File: config.mk
export PLATFORM = ihp-sg13g2
export DESIGN_NAME = mem_port_arbiter
export DESIGN_NICKNAME = d
export VERILOG_FILES = /design/src/rtl/mem_port_arbiter.sv
export SDC_FILE = /design/constraint.sdc
export NUM_CORES = 1
export LEC_CHECK = 0
export ABC_AREA = 1
export BUFFER_PORTS_ARGS = -buffer_cell sg13g2_buf_4
export CAP_MARGIN = 20
export CORE_UTILIZATION = 55
export DETAILED_ROUTE_END_ITERATION = 6
export PLACE_DENSITY_LB_ADDON = 0.15
export SYNTH_ARGS = -nofsm -noshare
export SYNTH_HDL_FRONTEND = slang
export SYNTH_SLANG_ARGS = --single-unit
File: constraint.sdc
create_clock -name clk -period 1.8 [get_ports clk]
set_clock_uncertainty 0.05 [all_clocks]
set_input_delay 0.36 -clock clk [delete_from_list [all_inputs] [get_ports clk]]
set_output_delay 0.36 -clock clk [all_outputs]
set_load 0.005 [all_outputs]
File: src/rtl/mem_port_arbiter.sv
// mem_port_arbiter
//   Shares one memory port between an instruction-fetch requester (if_*)
//   and a data-memory requester (dm_*). A pending request is granted
//   combinationally while idle. Address, write enable and write data are
//   registered at the grant edge. The port then stays busy until mem_ready
//   arrives or the timeout expires. Completion is signalled by a one-cycle
//   *_valid pulse to the owner. On a timeout, err pulses alongside that
//   *_valid.
//
// Parameters
//   AW             address width
//   DW             data width
//   TIMEOUT_CYCLES busy cycles allowed without mem_ready (>= 1)
//
// Ports
//   clk, rst_n                      clock (rising edge), async active-low reset
//   if_req, if_addr                 fetch request and address
//   if_gnt, if_valid, if_rdata      fetch grant, completion, instruction word
//   dm_req, dm_we, dm_addr, dm_wdata  data request, write enable, addr, data
//   dm_gnt, dm_valid, dm_rdata      data grant, completion, load data
//   mem_req, mem_we, mem_addr,
//   mem_wdata, mem_rdata, mem_ready shared memory port
//   stall                           processor freeze
//   err                             timeout pulse (together with *_valid)
//
// Configuration
//   MEM_ARB_RR_EN  when defined, ties are broken round-robin (dm wins the
//                  first tie after reset); otherwise dm always beats fetch.
module mem_port_arbiter #(
  parameter int AW             = 32,
  parameter int DW             = 32,
  parameter int TIMEOUT_CYCLES = 16
) (
  input  logic          clk,
  input  logic          rst_n,
  input  logic          if_req,
  input  logic [AW-1:0] if_addr,
  output logic          if_gnt,
  output logic          if_valid,
  output logic [DW-1:0] if_rdata,
  input  logic          dm_req,
  input  logic          dm_we,
  input  logic [AW-1:0] dm_addr,
  input  logic [DW-1:0] dm_wdata,
  output logic          dm_gnt,
  output logic          dm_valid,
  output logic [DW-1:0] dm_rdata,
  output logic          mem_req,
  output logic          mem_we,
  output logic [AW-1:0] mem_addr,
  output logic [DW-1:0] mem_wdata,
  input  logic [DW-1:0] mem_rdata,
  input  logic          mem_ready,
  output logic          stall,
  output logic          err
);

  localparam int CW = $clog2(TIMEOUT_CYCLES + 1);

  typedef enum logic [1:0] {
    IDLE    = 2'd0,
    BUSY_IF = 2'd1,
    BUSY_DM = 2'd2
  } state_e;

  state_e        state_q, state_d;
  logic [AW-1:0] memAddr_q, memAddr_d;
  logic          memWe_q, memWe_d;
  logic [DW-1:0] memWdata_q, memWdata_d;
  logic [DW-1:0] ifRdata_q, ifRdata_d;
  logic [DW-1:0] dmRdata_q, dmRdata_d;
  logic          ifValid_q, ifValid_d;
  logic          dmValid_q, dmValid_d;
  logic          err_q, err_d;
  logic [CW-1:0] cnt_q, cnt_d;
  logic          grantIf, grantDm;

`ifdef MEM_ARB_RR_EN
  // Remembers who won the last grant; reset value "fetch" lets dm win first.
  logic          lastDm_q, lastDm_d;
`endif

  // Arbitration: grants are only issued while idle, at most one at a time.
  always_comb begin
    grantIf = 1'b0;
    grantDm = 1'b0;
    if (state_q == IDLE) begin
`ifdef MEM_ARB_RR_EN
      if (dm_req && if_req) begin
        grantDm = !lastDm_q;
        grantIf = lastDm_q;
      end else begin
        grantDm = dm_req;
        grantIf = if_req;
      end
`else
      grantDm = dm_req;
      grantIf = if_req && !dm_req;
`endif
    end
  end

`ifdef MEM_ARB_RR_EN
  always_comb begin
    lastDm_d = lastDm_q;
    if (grantDm) lastDm_d = 1'b1;
    else if (grantIf) lastDm_d = 1'b0;
  end
`endif

  // Next-state logic. Completion (mem_ready) takes precedence over the
  // timeout, so a response arriving in the last allowed cycle still counts.
  always_comb begin
    state_d    = state_q;
    memAddr_d  = memAddr_q;
    memWe_d    = memWe_q;
    memWdata_d = memWdata_q;
    ifRdata_d  = ifRdata_q;
    dmRdata_d  = dmRdata_q;
    ifValid_d  = 1'b0;
    dmValid_d  = 1'b0;
    err_d      = 1'b0;
    cnt_d      = cnt_q;
    case (state_q)
      IDLE: begin
        cnt_d = '0;
        if (grantDm) begin
          state_d    = BUSY_DM;
          memAddr_d  = dm_addr;
          memWe_d    = dm_we;
          memWdata_d = dm_wdata;
        end else if (grantIf) begin
          state_d    = BUSY_IF;
          memAddr_d  = if_addr;
          memWe_d    = 1'b0;
          memWdata_d = '0;
        end
      end
      BUSY_IF, BUSY_DM: begin
        if (mem_ready) begin
          state_d = IDLE;
          cnt_d   = '0;
          if (state_q == BUSY_IF) begin
            ifValid_d = 1'b1;
            ifRdata_d = mem_rdata;
          end else begin
            dmValid_d = 1'b1;
            dmRdata_d = memWe_q ? '0 : mem_rdata;
          end
        end else if (cnt_q == CW'(TIMEOUT_CYCLES - 1)) begin
          state_d = IDLE;
          cnt_d   = '0;
          err_d   = 1'b1;
          if (state_q == BUSY_IF) begin
            ifValid_d = 1'b1;
            ifRdata_d = '0;
          end else begin
            dmValid_d = 1'b1;
            dmRdata_d = '0;
          end
        end else begin
          cnt_d = cnt_q + CW'(1);
        end
      end
      default: state_d = IDLE;
    endcase
  end

  // State and datapath registers; reset aborts any transaction in flight.
  always_ff @(posedge clk or negedge rst_n) begin
    if (!rst_n) begin
      state_q    <= IDLE;
      memAddr_q  <= '0;
      memWe_q    <= 1'b0;
      memWdata_q <= '0;
      ifRdata_q  <= '0;
      dmRdata_q  <= '0;
      ifValid_q  <= 1'b0;
      dmValid_q  <= 1'b0;
      err_q      <= 1'b0;
      cnt_q      <= '0;
`ifdef MEM_ARB_RR_EN
      lastDm_q   <= 1'b0;
`endif
    end else begin
      state_q    <= state_d;
      memAddr_q  <= memAddr_d;
      memWe_q    <= memWe_d;
      memWdata_q <= memWdata_d;
      ifRdata_q  <= ifRdata_d;
      dmRdata_q  <= dmRdata_d;
      ifValid_q  <= ifValid_d;
      dmValid_q  <= dmValid_d;
      err_q      <= err_d;
      cnt_q      <= cnt_d;
`ifdef MEM_ARB_RR_EN
      lastDm_q   <= lastDm_d;
`endif
    end
  end

  // mem_req/mem_we derive from state so an async reset drops them at once.
  assign if_gnt    = grantIf;
  assign dm_gnt    = grantDm;
  assign if_valid  = ifValid_q;
  assign dm_valid  = dmValid_q;
  assign if_rdata  = ifRdata_q;
  assign dm_rdata  = dmRdata_q;
  assign err       = err_q;
  assign mem_req   = (state_q != IDLE);
  assign mem_we    = (state_q == BUSY_DM) && memWe_q;
  assign mem_addr  = memAddr_q;
  assign mem_wdata = memWdata_q;
  assign stall     = ((if_req || dm_req) || (state_q != IDLE)) && !(ifValid_q || dmValid_q);

endmodule

File: ihp-sg13g2_excerpts/config.mk
# Some lines of ihp-sg13g2/config.mk
# A value set with ?= is a default, which the design's own settings replace.
export DONT_USE_CELLS += \
sg13g2_lgcp_1 \
sg13g2_sighold \
sg13g2_slgcp_1 \
sg13g2_dfrbp_2
export MIN_ROUTING_LAYER    ?= Metal2
export MAX_ROUTING_LAYER    ?= Metal5
File: ihp-sg13g2_excerpts/tech.lef
# Some lines of ihp-sg13g2/lef/sg13g2_tech.lef
LAYER Metal2
  TYPE ROUTING ;
  DIRECTION VERTICAL ;
  PITCH 0.48 ;
  WIDTH 0.20 ;
END Metal2
LAYER Metal3
  TYPE ROUTING ;
  DIRECTION HORIZONTAL ;
  PITCH 0.42 ;
  WIDTH 0.20 ;
END Metal3
LAYER Metal4
  TYPE ROUTING ;
  DIRECTION VERTICAL ;
  PITCH 0.48 ;
  WIDTH 0.20 ;
END Metal4
LAYER Metal5
  TYPE ROUTING ;
  DIRECTION HORIZONTAL ;
  PITCH 0.42 ;
  WIDTH 0.20 ;
END Metal5
# Some lines of ihp-sg13g2/lef/sg13g2_stdcell.lef
SITE CoreSite
  CLASS CORE ;
  SIZE 0.48 BY 3.78 ;
END CoreSite
File: ihp-sg13g2_excerpts/setRC.tcl
# Some lines of ihp-sg13g2/setRC.tcl
# kohm/um and pF/um, for estimates until the routed wires are extracted.
set_layer_rc -layer Metal2 -resistance 2.53519E-03 -capacitance 1.69121E-04
set_layer_rc -layer Metal3 -resistance 1.54329E-03 -capacitance 1.82832E-04
set_layer_rc -layer Metal4 -resistance 6.31424E-04 -capacitance 1.66454E-04
set_layer_rc -layer Metal5 -resistance 6.84051E-04 -capacitance 8.57431E-05
set_wire_rc -signal -resistance 2.07259E-03 -capacitance 1.73072E-04
set_wire_rc -clock -resistance 2.48603E-03 -capacitance 1.44812E-04
File: ihp-sg13g2_excerpts/cells.lib
/* Excerpt of the cell library that the flow read, with its values unchanged. It holds, for a
   selection of cell families, the type with the most instances after synthesis of run 1. It also
   covers part of the worst setup path after synthesis of run 1. Some of that path's arcs have their
   delay table, with only the index points near the path's slews and loads. Other cells, attributes
   and tables are omitted. */
/* ihp-sg13g2/lib/sg13g2_stdcell_typ_1p20V_25C.lib */
library (sg13g2_stdcell_typ_1p20V_25C) {
  delay_model : table_lookup;
  capacitive_load_unit (1,pf);
  leakage_power_unit : "1pW";
  time_unit : "1ns";
  voltage_unit : "1V";
  nom_temperature : 25;
  nom_voltage : 1.2;
  operating_conditions (sg13g2_stdcell_typ_1p20V_25C) {
    process : 1;
    temperature : 25;
    voltage : 1.2;
  }
  lu_table_template (TIMING_DELAY_7x7ds1) {
    variable_1 : input_net_transition;
    variable_2 : total_output_net_capacitance;
  }
  cell (sg13g2_and2_1) {
    area : 9.072;
    pin (X) {
      direction : "output";
      function : "(A*B)";
      timing () {
        related_pin : "A";
        timing_sense : positive_unate;
        timing_type : combinational;
        cell_rise (TIMING_DELAY_7x7ds1) {
          index_1 ("0.0186, 0.0966, 0.174");
          index_2 ("0.001, 0.0234, 0.039");
          values ( \
            "0.0662975, 0.135082, 0.178785", \
            "0.0984872, 0.168245, 0.211872", \
            "0.119611, 0.190195, 0.234048" \
          );
        }
      }
    }
    pin (A) {
      direction : "input";
      capacitance : 0.00254256;
      rise_capacitance : 0.00254437;
      fall_capacitance : 0.00254074;
    }
    pin (B) {
      direction : "input";
      capacitance : 0.00253612;
      rise_capacitance : 0.0025895;
      fall_capacitance : 0.00248274;
    }
  }
  cell (sg13g2_buf_1) {
    area : 7.2576;
    pin (X) {
      direction : "output";
      function : "A";
      timing () {
        related_pin : "A";
        timing_sense : positive_unate;
        timing_type : combinational;
        cell_rise (TIMING_DELAY_7x7ds1) {
          index_1 ("0.0186, 0.0966, 0.174, 0.3294");
          index_2 ("0.001, 0.0234, 0.039, 0.0648");
          values ( \
            "0.0497009, 0.115315, 0.158891, 0.230819", \
            "0.0829743, 0.149228, 0.192875, 0.26469", \
            "0.103788, 0.170779, 0.214343, 0.286279", \
            "0.132908, 0.202704, 0.246186, 0.317797" \
          );
        }
      }
    }
    pin (A) {
      direction : "input";
      capacitance : 0.00226339;
      rise_capacitance : 0.00229273;
      fall_capacitance : 0.00223405;
    }
  }
  cell (sg13g2_dfrbpq_1) {
    area : 48.9888;
    cell_leakage_power : 510.516;
    pin (Q) {
      direction : "output";
      function : "IQ";
      timing () {
        related_pin : "CLK";
        timing_sense : non_unate;
        timing_type : rising_edge;
        cell_rise (TIMING_DELAY_7x7ds1) {
          index_1 ("0.0186, 0.0966, 0.174");
          index_2 ("0.001, 0.0234");
          values ( \
            "0.156312, 0.221556", \
            "0.193883, 0.259702", \
            "0.219552, 0.28525" \
          );
        }
      }
    }
    pin (CLK) {
      direction : "input";
      capacitance : 0.00276968;
      rise_capacitance : 0.00296935;
      fall_capacitance : 0.00253673;
    }
    pin (D) {
      direction : "input";
      capacitance : 0.00141962;
      rise_capacitance : 0.00140953;
      fall_capacitance : 0.00142972;
    }
    pin (RESET_B) {
      direction : "input";
      capacitance : 0.00508666;
      rise_capacitance : 0.00509659;
      fall_capacitance : 0.00507838;
    }
    ff (IQ,IQN) {
      clear : "RESET_B'";
      clocked_on : "CLK";
      next_state : "D";
    }
  }
  cell (sg13g2_nand2_2) {
    area : 10.8864;
    cell_leakage_power : 160.595;
    pin (Y) {
      direction : "output";
      function : "!(A*B)";
    }
    pin (A) {
      direction : "input";
      capacitance : 0.00559162;
      rise_capacitance : 0.00568422;
      fall_capacitance : 0.00549903;
    }
    pin (B) {
      direction : "input";
      capacitance : 0.00571313;
      rise_capacitance : 0.00595231;
      fall_capacitance : 0.00547395;
    }
  }
  cell (sg13g2_nor2b_1) {
    area : 9.072;
    pin (Y) {
      direction : "output";
      function : "!(A+!B_N)";
      timing () {
        related_pin : "B_N";
        timing_sense : positive_unate;
        timing_type : combinational;
        cell_rise (TIMING_DELAY_7x7ds1) {
          index_1 ("0.0186, 0.0966");
          index_2 ("0.001, 0.0234");
          values ( \
            "0.0718906, 0.203199", \
            "0.105429, 0.236985" \
          );
        }
      }
    }
    pin (A) {
      direction : "input";
      capacitance : 0.00292348;
      rise_capacitance : 0.00299738;
      fall_capacitance : 0.00284958;
    }
    pin (B_N) {
      direction : "input";
      capacitance : 0.00226593;
      rise_capacitance : 0.00229613;
      fall_capacitance : 0.00223574;
    }
  }
  cell (sg13g2_o21ai_1) {
    area : 9.072;
    cell_leakage_power : 126.64;
    pin (Y) {
      direction : "output";
      function : "!((A1+A2)*B1)";
    }
    pin (A1) {
      direction : "input";
      capacitance : 0.00337155;
      rise_capacitance : 0.00346418;
      fall_capacitance : 0.00327892;
    }
    pin (A2) {
      direction : "input";
      capacitance : 0.0033406;
      rise_capacitance : 0.00352754;
      fall_capacitance : 0.00315366;
    }
    pin (B1) {
      direction : "input";
      capacitance : 0.00320963;
      rise_capacitance : 0.00329962;
      fall_capacitance : 0.00311964;
    }
  }
}
---- Word level (Yosys, flattened, before mapping) ----
Cells that the tools add are included.
operators by class
  bitwise gates (word level) .............. 1
  reduce and logical (&&, ||, !) cells .... 18
  multiplexer cells ....................... 36
  $add $sub $neg .......................... 1
  equality and inequality tests ........... 5
operators with widths
  cell                 count
  $mux 32              13
  $mux 1               15
  $mux 5               2
  $pmux 5 s2           1
  $mux 2               4
  $reduce_bool 2->1    4
  $ne 3x3->1 const B   2
  $reduce_and 3->1     2
  $add 5x1->5 const B  1
  $eq 5x4->1 const B   1
  $pmux 2 s2           1
  $reduce_and 2->1     2
  $logic_and 1x1->1    3
  $logic_or 1x1->1     3
  $eq 2x1->1 const B   1
  $eq 2x2->1 const B   1
  $logic_not 1->1      2
  $logic_not 2->1      1
  $reduce_or 2->1      1
  $not 1->1            1
word-level totals
  output and inout bits ................... 136
  logic and storage cells ................. 71
  register bits ........................... 139

---- Longest topological paths before layout ----
Gate-level depths: netlist of run 1.
  depth in word-level cells ............... 6
  depth in mapped cells ................... 9
  gate-level depth less buffers ........... 7

---- Worst setup path after synthesis of run 1 ----
OpenSTA, ideal clock, no wires.
  path kind ............................... reg2out
  from .................................... reg state_q[1]
  to ...................................... out mem_we
  cell stages (with the launch flop) ...... 5
  arrival ................................. 0.715 ns
  slack ................................... 0.675 ns
  cell sequence ........................... dfrbpq_1 -> nor2b_1 -> buf_1 -> buf_1 -> and2_1
on the way
  cells in the longest elaborated chain, start to end .. 2
RTL lines
  what                    line  source
  start, declared         66    state_e state_q, state_d;
  start signal, assigned  186   state_q <= state_d;
  $eq 2x2->1              211   assign mem_we = (state_q == BUSY_DM) && memWe_q;
  $logic_and 1x1->1       211
  end, declared           49    output logic mem_we,
Every way passes these cells.

---- Worst setup path after layout of run 1 ----
Ends and elaborated chain as after synthesis.

---- The excerpt's cells in the synthesized netlist of run 1 ----
cells by type
  library cell      count  area of all instances (um^2)
  dfrbpq_1          139    6809.4
  nand2_2           120    1306.4
  o21ai_1           98     889.1
  buf_1             24     174.2
  nor2b_1           2      18.1
  and2_1            1      9.1
  other types (15)  339    2803.2
  total             723    12009.5

---- Cell delays on the worst setup path before layout of run 1 ----
OpenSTA, ideal clock, no wires.
start of the path
  path kind ............................... reg2out
  clock arrival at the launching flip-flop .. 0.0000 ns
arc by arc
  library cell  timing arc  edge in and out  slew at the input (ns)  load (pF)  arc delay (ns)
  dfrbpq_1      CLK->Q      rise->rise       0.0000                  0.0172     0.1946
  nor2b_1       B_N->Y      rise->rise       0.0795                  0.0023     0.1056
  buf_1         A->X        rise->rise       0.0462                  0.0222     0.1237
  buf_1         A->X        rise->rise       0.0990                  0.0306     0.1700
  and2_1        A->X        rise->rise       0.1329                  0.0050     0.1209
at the end point
  arrival ................................. 0.7148 ns
  required time ........................... 1.3900 ns
  slack ................................... 0.6752 ns

==> flow_summary.toml, run 1 <==
[finish]
layout.cells.non_filler = 1094
drive_above_1_share_pct = 41.0
fin_nets = 1219
area_growth_pct = 46.5
fin_area_um2 = 17600
diodes = 0

[job]
maxCapViolations = 0

[detailed_routing]
firstDrtPassIters = 5
vias_per_cell = 5.63
wire_per_inst_um = 27.8
drc_errors = 0
wl_metal2_um = 15500
wl_metal3_um = 13900
wirelength_um = 30400
via_count = 6161
drtIter0Drc = 365
ant_nets = 0
dr_wl_metal4_um = 1000

[clock_tree]
htreeDepth = 5
root_buffer = "buf_8"
tritoncts = "built"
postCtsSetupBuffers = 0
numCtsBuffers = 49
clk-insertion-delay-late_ps = 360
path_clk_slew_ps = 20
holdBufCountCts = 0
ctsResizeCount = 0
clk_path_buf_depth = 3
numClockSinks = 139

[logic_synthesis]
netlist_area_um2 = 12000
ys_warn_count = 1
synth_top_area_share_pct = 56.7
synth-seq-cells = 139
synth_area_leader_cell = "dfrbpq_1"
syn_nets = 857
synth_cells = 723
synth_sequential_area_ratio_pct = 56.7
synth.avg_cell_area_um2 = 16.6
yosys-top-cells-area = "dfrbpq_1, nand2_2, o21ai_1"
synth_cell_types = 21

[outcome]
failed_checks = "max-fanout violations"
status = "complete, but fails checks"

[timing]
layout_min_cycle_time_ps = 1550
fin_tns_setup_ps = 0
timing.fmax_ghz = 0.644
finalMaxSlewViolations = 0
relSlewSlack_pct = 86.6
drv_fanout = 1
tightest_slew_ps = 336
finalCritPeriodShare_pct = 86.3
rsz0062_at_grt = "no"
whs_ps = 120
hold_viol_final = 0
finalSetupViolations = 0

[floorplanning]
io_pins = 270
row_count = 38
die_area_um2 = 33400
die_h_um = 183
die_x_um = 183
start_util_pct = 56.7
core_um2 = 21200
nWellTaps = 0

[critical_path]
start_kind = "flop"
worst_setup_path_end_kind = "primary output"
crit_chain = "nor2b_1, buf_1, and2_1, buf_4"
criticalPathCategory = "reg2out"
path_buf_inv = 2
critical_path_required_ps = 1390
worst-endpoint-arrival_ps = 1140
max_stage_delay_ps = 220
critical-path-top-delay-family = "simple AND/OR/NAND/NOR gates"
cpMaxStageDelayCell = "dfrbpq_1"
path_max_fanout = 5

[global_routing]
grt_pass1_wl_um = 46600
track_usage_pct = 12.2
antenna_found_initial = 0
grt_start_max_net_pins = 17
grt_pass1_vias = 6547
globalRouteOverflowTotal = 0

[min_path]
hp-class = "in2reg"

[pwr]
p_per_area_nw_per_um2 = 819
power_mw = 14.4
p_leak_nw = 414
vdd_ir_drop_max_mv = 9.45

[placement]
port_buffers = 269
hpwl_um = 23900
dp.cells = 1034
gp_congestion = 0.607
place_area_um2 = 16000
## flip-flops by register name, indices dropped and copies added, names as in the netlist
| signal | flops |
|---|---|
| state_q | 2 |
| dm_valid | 1 |
| if_rdata | 32 |
| err | 1 |
| mem_addr | 32 |
| cnt_q | 5 |
| dm_rdata | 32 |
| mem_wdata | 32 |
| if_valid | 1 |
| memWe_q | 1 |
## worst min-delay path: stages
cell,delay (ps)
buf_4,60
inv_1,30
o21ai_1,50
## cells in the mapped netlist, drive strengths merged
cell    instances
o21ai          98
nand4           1
nor2b           3
nor2            6
inv            79
nor3           35
nand2         207
nand3          66
nand2b         32
and2            1
buf            51
dfrbpq        139
a21oi           5
## final cells by class
cell class | instances | area [um^2]
sequential | 139 | 6810
timing repair buffer | 362 | 4610
multi-input combinational | 454 | 4180
fill | 748 | 3570
clock buffer | 49 | 1500
inverter | 79 | 432
clock inverter | 11 | 59.9
## worst paths after layout
path                                   startpoint                   endpoint  slack (ps)  depth (start not counted)
min reg2reg                  cnt_q[4]$_DFFE_PN0P_       cnt_q[4]$_DFFE_PN0P_         230                          2
max reg2reg                state_q[0]$_DFFE_PN0P_   mem_addr[25]$_DFFE_PN0P_         300                          8
max in group asynchronous                   rst_n   if_rdata[18]$_DFFE_PN0P_         920                          4
min in group asynchronous                   rst_n   dm_rdata[30]$_DFFE_PN0P_         160                          1
max                        state_q[1]$_DFFE_PN0P_                     mem_we         250                          4
min                                  dm_wdata[17]  mem_wdata[17]$_DFFE_PN0P_         120                          3
## stage by stage
| stage | worst slack (ps) | utilization (%) |
|---|---|---|
| after detailed placement | 255 | 75.8 |
| after floorplan | 675 | - |
| after global placement | 324 | 75.8 |
| final | 247 | 83.1 |
| after CTS | 230 | 83.1 |
| after global routing | 162 | 83.1 |
## report_power, final
group          total [mW]  switching [mW]  internal (mW)
Clock                3.76            1.12           2.65
Combinational        3.89            1.79           2.11
Sequential           6.75           0.643           6.11
Total                14.4            3.55           10.9
## placed cells by master, fill, tap and decap left out
cell type	netlist	layout
nor2_2	1	1
nor3_1	34	34
nand2_1	87	87
inv_1	78	89
nand2b_1	32	32
nand4_1	1	1
nand3_1	66	66
nor2b_2	1	1
buf_2	15	4
nand2_2	120	120
inv_2	1	1
o21ai_1	98	98
a21oi_1	5	5
buf_4	1	272
buf_8	11	33
buf_1	24	86
dfrbpq_1	139	139
nor2b_1	2	2
nor3_2	1	1
buf_16	0	16
and2_1	1	1
nor2_1	5	5
## layer usage
layer	share of wire, %	track usage [%]	up-vias
Metal5	0	0	-
Metal3	46	19.4	159
Metal4	3.3	0.457	0
Metal1	-	-	3144
Metal2	51	30.2	2858
## cell families after synthesis
| logic type | after synthesis | share of synthesized area, % |
|---|---|---|
| simple gates | 351 | 27.1 |
| buf+inv | 130 | 8.46 |
| flops | 139 | 56.7 |
| compound gates | 103 | 7.78 |
(Power assumes the default switching activity.)
==> inputs of run 2 (changes only) <==
--- a/config.mk
+++ b/config.mk
@@ -11,6 +11,7 @@
 export CORE_UTILIZATION = 55
 export DETAILED_ROUTE_END_ITERATION = 6
 export PLACE_DENSITY_LB_ADDON = 0.15
+export REMOVE_ABC_BUFFERS = 1
 export SYNTH_ARGS = -nofsm -noshare
 export SYNTH_HDL_FRONTEND = slang
 export SYNTH_SLANG_ARGS = --single-unit
==> flow_summary.toml, run 2 (synthesis gave the netlist of run 1 again) <==
[timing]
tightest_slew_ps = 334
layout_setup_ws_ps = 299
whs_ps = 121
fin_tns_setup_ps = 0
hold_viol_final = 0
relSlewSlack_pct = 86.7
finalMaxSlewViolations = 0
finalCritPeriodShare_pct = 83.4
timing.fmax_ghz = 0.666
finalSetupViolations = 0
layout_min_cycle_time_ps = 1500
drv_fanout = 1
rsz0062_at_grt = "no"

[critical_path]
path_buf_inv = 3
crit_end = "dm_rdata[15]$_DFFE_PN0P_"
ff2ff_path_depth = 9
crit-reg2reg-launch = "cnt_q[0]$_DFFE_PN0P_"
worst_setup_path_end_kind = "flop"
cpMaxStageDelayCell = "dfrbpq_1"
critical_path_required_ps = 1990
path_depth = 9
worst-endpoint-arrival_ps = 1690
max_stage_delay_ps = 210
criticalPathCategory = "reg2reg"
start_kind = "flop"
reg2reg_to = "dm_rdata[15]$_DFFE_PN0P_"
path_max_fanout = 7
ff2ff_setup_slack_ps = 300
critical-path-top-delay-family = "simple AND/OR/NAND/NOR gates"
crit_chain = "nand2_2, nor2b_2, nand3_1, nand2_2, buf_1, buf_1, buf_1, nand3_1, nand2_2"
startpoint = "cnt_q[0]$_DFFE_PN0P_"

[global_routing]
grtUsagemetal4_pct = 0.349
track_usage_pct = 12.5
globalRouteOverflowTotal = 0
grt.busiest_layer = "Metal2"
antenna_found_initial = 0
grt_pass1_vias = 6534
grt_pass1_wl_um = 47100
metal2_usage_pct = 30.7
use_metal3_pct = 20.0
grt_start_max_net_pins = 17

[placement]
dp_slack_ps = 297
port_buffers = 269
hpwl_um = 24500
gp_congestion = 0.635

[floorplanning]
die_area_um2 = 33400
io_pins = 270
die_h_um = 183
core_um2 = 21200
row_count = 38
die_x_um = 183
nWellTaps = 0
start_util_pct = 56.7

[clock_tree]
path_clk_slew_ps = 30
numClockSinks = 139
numCtsBuffers = 49
root_buffer = "buf_8"
ctsResizeCount = 0
postCtsSetupBuffers = 0
tritoncts = "built"
holdBufCountCts = 0
htreeDepth = 5
clk-insertion-delay-late_ps = 360
clk_path_buf_depth = 3

[min_path]
hp-class = "in2reg"

[detailed_routing]
drc_errors = 0
via_count = 6142
firstDrtPassIters = 6
wirelength_um = 31000
vias_per_cell = 5.57
wire_per_inst_um = 28.2
drtIter0Drc = 419
ant_nets = 0

[finish]
diodes = 0
drive_above_1_share_pct = 41.0
fin_nets = 1227
final_common_cell = "buf_4"
area_growth_pct = 47.1
final_cell_mix = "buf_4, dfrbpq_1, nand2_2, o21ai_1, buf_1"
final_core_util_pct = 83.5

[pwr]
vdd_ir_drop_max_mv = 6.98
p_leak_nw = 408
p_per_area_nw_per_um2 = 818
power_mw = 14.5

[outcome]
status = "complete, but fails checks"
failed_checks = "max-fanout violations"

[job]
maxCapViolations = 0
==> run 2: final cells by class <==
cell class                      count  area, um^2
Sequential cell                   139        6810
Timing Repair Buffer              370        4680
Multi-Input combinational cell    454        4180
Fill cell                         741        3500
Clock buffer                       49        1500
Inverter                           79         432
Clock inverter                     11        59.9
==> run 2: how the worst min path moves through the flow <==
stage | endpoint | slack [ps] | startpoint | cells past startpoint
floorplan | cnt_q[4]$_DFFE_PN0P_ | 200 | cnt_q[4]$_DFFE_PN0P_ | 2
global placement | cnt_q[4]$_DFFE_PN0P_ | 210 | cnt_q[4]$_DFFE_PN0P_ | 2
detailed placement | cnt_q[4]$_DFFE_PN0P_ | 220 | cnt_q[4]$_DFFE_PN0P_ | 2
CTS | mem_wdata[10]$_DFFE_PN0P_ | 100 | dm_wdata[10] | 3
global route | mem_wdata[14]$_DFFE_PN0P_ | 90 | dm_wdata[14] | 3
finish | mem_wdata[14]$_DFFE_PN0P_ | 120 | dm_wdata[14] | 3
==> run 2: where the power goes <==
part	internal, mW	total (mW)	switching, mW
clock network	2.65	3.77	1.12
registers	6.11	6.73	0.623
logic	2.12	3.95	1.83
==> run 2: routing by layer <==
layer | part of all wire, % | wire, um
Metal2 | 52 | 16100
Metal3 | 46 | 14200
Metal4 | 2.3 | 699
Metal5 | 0 | 0
==> run 2: worst min-delay path: stages <==
cell and delay [ps]:
buf_4 60, inv_1 30, o21ai_1 50
==> run 2: stage by stage <==
step | std cells | area [um^2]
finish | 1102 | 17700
CTS | 1102 | 17700
floorplan | 672 | 11400
detailed placement | 1042 | 16100
global placement | 1042 | 16100
global route | 1102 | 17700
==> inputs of run 3 (changes only) <==
--- a/config.mk
+++ b/config.mk
@@ -8,7 +8,7 @@
 export ABC_AREA = 1
 export BUFFER_PORTS_ARGS = -buffer_cell sg13g2_buf_4
 export CAP_MARGIN = 20
-export CORE_UTILIZATION = 55
+export CORE_UTILIZATION = 51
 export DETAILED_ROUTE_END_ITERATION = 6
 export PLACE_DENSITY_LB_ADDON = 0.15
 export REMOVE_ABC_BUFFERS = 1
==> constraint.sdc (replaced) <==
create_clock -name clk -period 1.45 [get_ports clk]
set_clock_uncertainty 0.05 [all_clocks]
set_input_delay 0.29 -clock clk [delete_from_list [all_inputs] [get_ports clk]]
set_output_delay 0.29 -clock clk [all_outputs]
set_load 0.005 [all_outputs]
==> flow_summary.toml, run 3 (synthesis gave the netlist of run 1 again) <==
[timing]
finalSetupViolations = 0
hold_viol_final = 0
finalMaxSlewViolations = 0
relSlewSlack_pct = 87.6
tightest_slew_ps = 310
layout_min_cycle_time_ps = 1380
whs_ps = 49.9
drv_fanout = 1
layout_setup_ws_ps = 71.2
rsz0062_at_grt = "no"
finalCritPeriodShare_pct = 95.1
timing.fmax_ghz = 0.725
fin_tns_setup_ps = 0

[floorplanning]
die_x_um = 188
die_h_um = 188
core_um2 = 23200
nWellTaps = 0
row_count = 40
die_area_um2 = 35500
start_util_pct = 51.9
io_pins = 270

[critical_path]
cpMaxStageDelayCell = "dfrbpq_2"
start_kind = "flop"
criticalPathCategory = "reg2out"
critical_path_required_ps = 1110
max_stage_delay_ps = 210
worst_setup_path_end_kind = "primary output"
worst-endpoint-arrival_ps = 1040
path_max_fanout = 5
crit_chain = "nor2b_2, buf_2, and2_1, buf_4"

[placement]
gp_congestion = 0.621
dp_slack_ps = 118
hpwl_um = 24800
port_buffers = 269

[finish]
final_common_cell = "buf_4"
final_cell_mix = "buf_4, dfrbpq_1, nand2_2, o21ai_1, buf_1"
nFillCells = 973
drive_above_1_share_pct = 42.1
diodes = 0
fin_nets = 1244
area_growth_pct = 49.2

[job]
maxCapViolations = 0

[global_routing]
grt_pass1_vias = 6523
globalRouteOverflowTotal = 0
metal2_usage_pct = 27.4
grt_pass1_wl_um = 46000
use_metal3_pct = 18.4
antenna_found_initial = 0
grt.busiest_layer = "Metal2"
track_usage_pct = 11.3
grtUsagemetal4_pct = 0.415
grt_start_max_net_pins = 17

[clock_tree]
clk-insertion-delay-late_ps = 360
numClockSinks = 139
numCtsBuffers = 49
holdBufCountCts = 0
htreeDepth = 5
clk_path_buf_depth = 3
root_buffer = "buf_8"
path_clk_slew_ps = 20
tritoncts = "built"

[detailed_routing]
wirelength_um = 30100
drc_errors = 0
via_count = 5994
vias_per_cell = 5.36
ant_nets = 0
wire_per_inst_um = 26.9
firstDrtPassIters = 4
drtIter0Drc = 301

[pwr]
vdd_ir_drop_max_mv = 16.5
p_per_area_nw_per_um2 = 1000
p_leak_nw = 506

[outcome]
failed_checks = "max-fanout violations"
status = "complete, but fails checks"

[min_path]
hp-class = "in2reg"
[run 3: critical path: cells and delay by family, from the launching register on]
family                 cells  cell delay [ps]
DFF                        1              210
and+or+nand+nor            2              250
buffers and inverters      2              210
[run 3: cell type report]
class                   instances  area, um^2  area share (%)
inverters                      79         432            2.41
multi-input cells             454        4190            23.4
clock inverters                11        59.9           0.334
repair buffers                387        4930            27.5
clock buffers                  49        1500            8.39
flip-flops and latches        139        6810            38.0
[run 3: final timing paths]
kind	start	endpoint	slack [ps]	cells past startpoint
worst min-delay path	dm_wdata[8]	mem_wdata[8]$_DFFE_PN0P_	50	3
worst max register to register	cnt_q[0]$_DFFE_PN0P_	dm_rdata[17]$_DFFE_PN0P_	140	8
min in group asynchronous	rst_n	mem_wdata[8]$_DFFE_PN0P_	200	2
worst min register to register	cnt_q[4]$_DFFE_PN0P_	cnt_q[4]$_DFFE_PN0P_	220	2
worst max-delay path	state_q[1]$_DFFE_PN0P_	mem_we	70	4
max in group asynchronous	rst_n	mem_wdata[25]$_DFFE_PN0P_	750	3
[run 3: metrics by stage]
step / area, um^2 / total power [mW] / cells / util (%)
floorplan: 11400 / 10.0 / 672 / -
finish: 17900 / 18.0 / 1119 / 77.4
detailed placement: 16300 / 13.4 / 1056 / 70.5
global placement: 16300 / 13.2 / 1054 / 70.5
global route: 17900 / 18.9 / 1119 / 77.4
CTS: 17900 / 18.1 / 1117 / 77.3
[run 3: layer usage]
| metal | routed length (um) | share of wire, % |
|---|---|---|
| Metal4 | 557 | 1.9 |
| Metal5 | 0 | 0 |
| Metal2 | 15700 | 52 |
| Metal3 | 13800 | 46 |
[run 3: what timing repair did]
item,CTS,global route
pin swaps,0,2
endpoints found under the setup margin,1,4
gates resized for setup,2,1
setup buffers,1,2
[run 3: where the power goes]
part	internal [mW]	switching, mW
clock	3.29	1.34
sequential	7.59	0.786
combinational	2.77	2.23
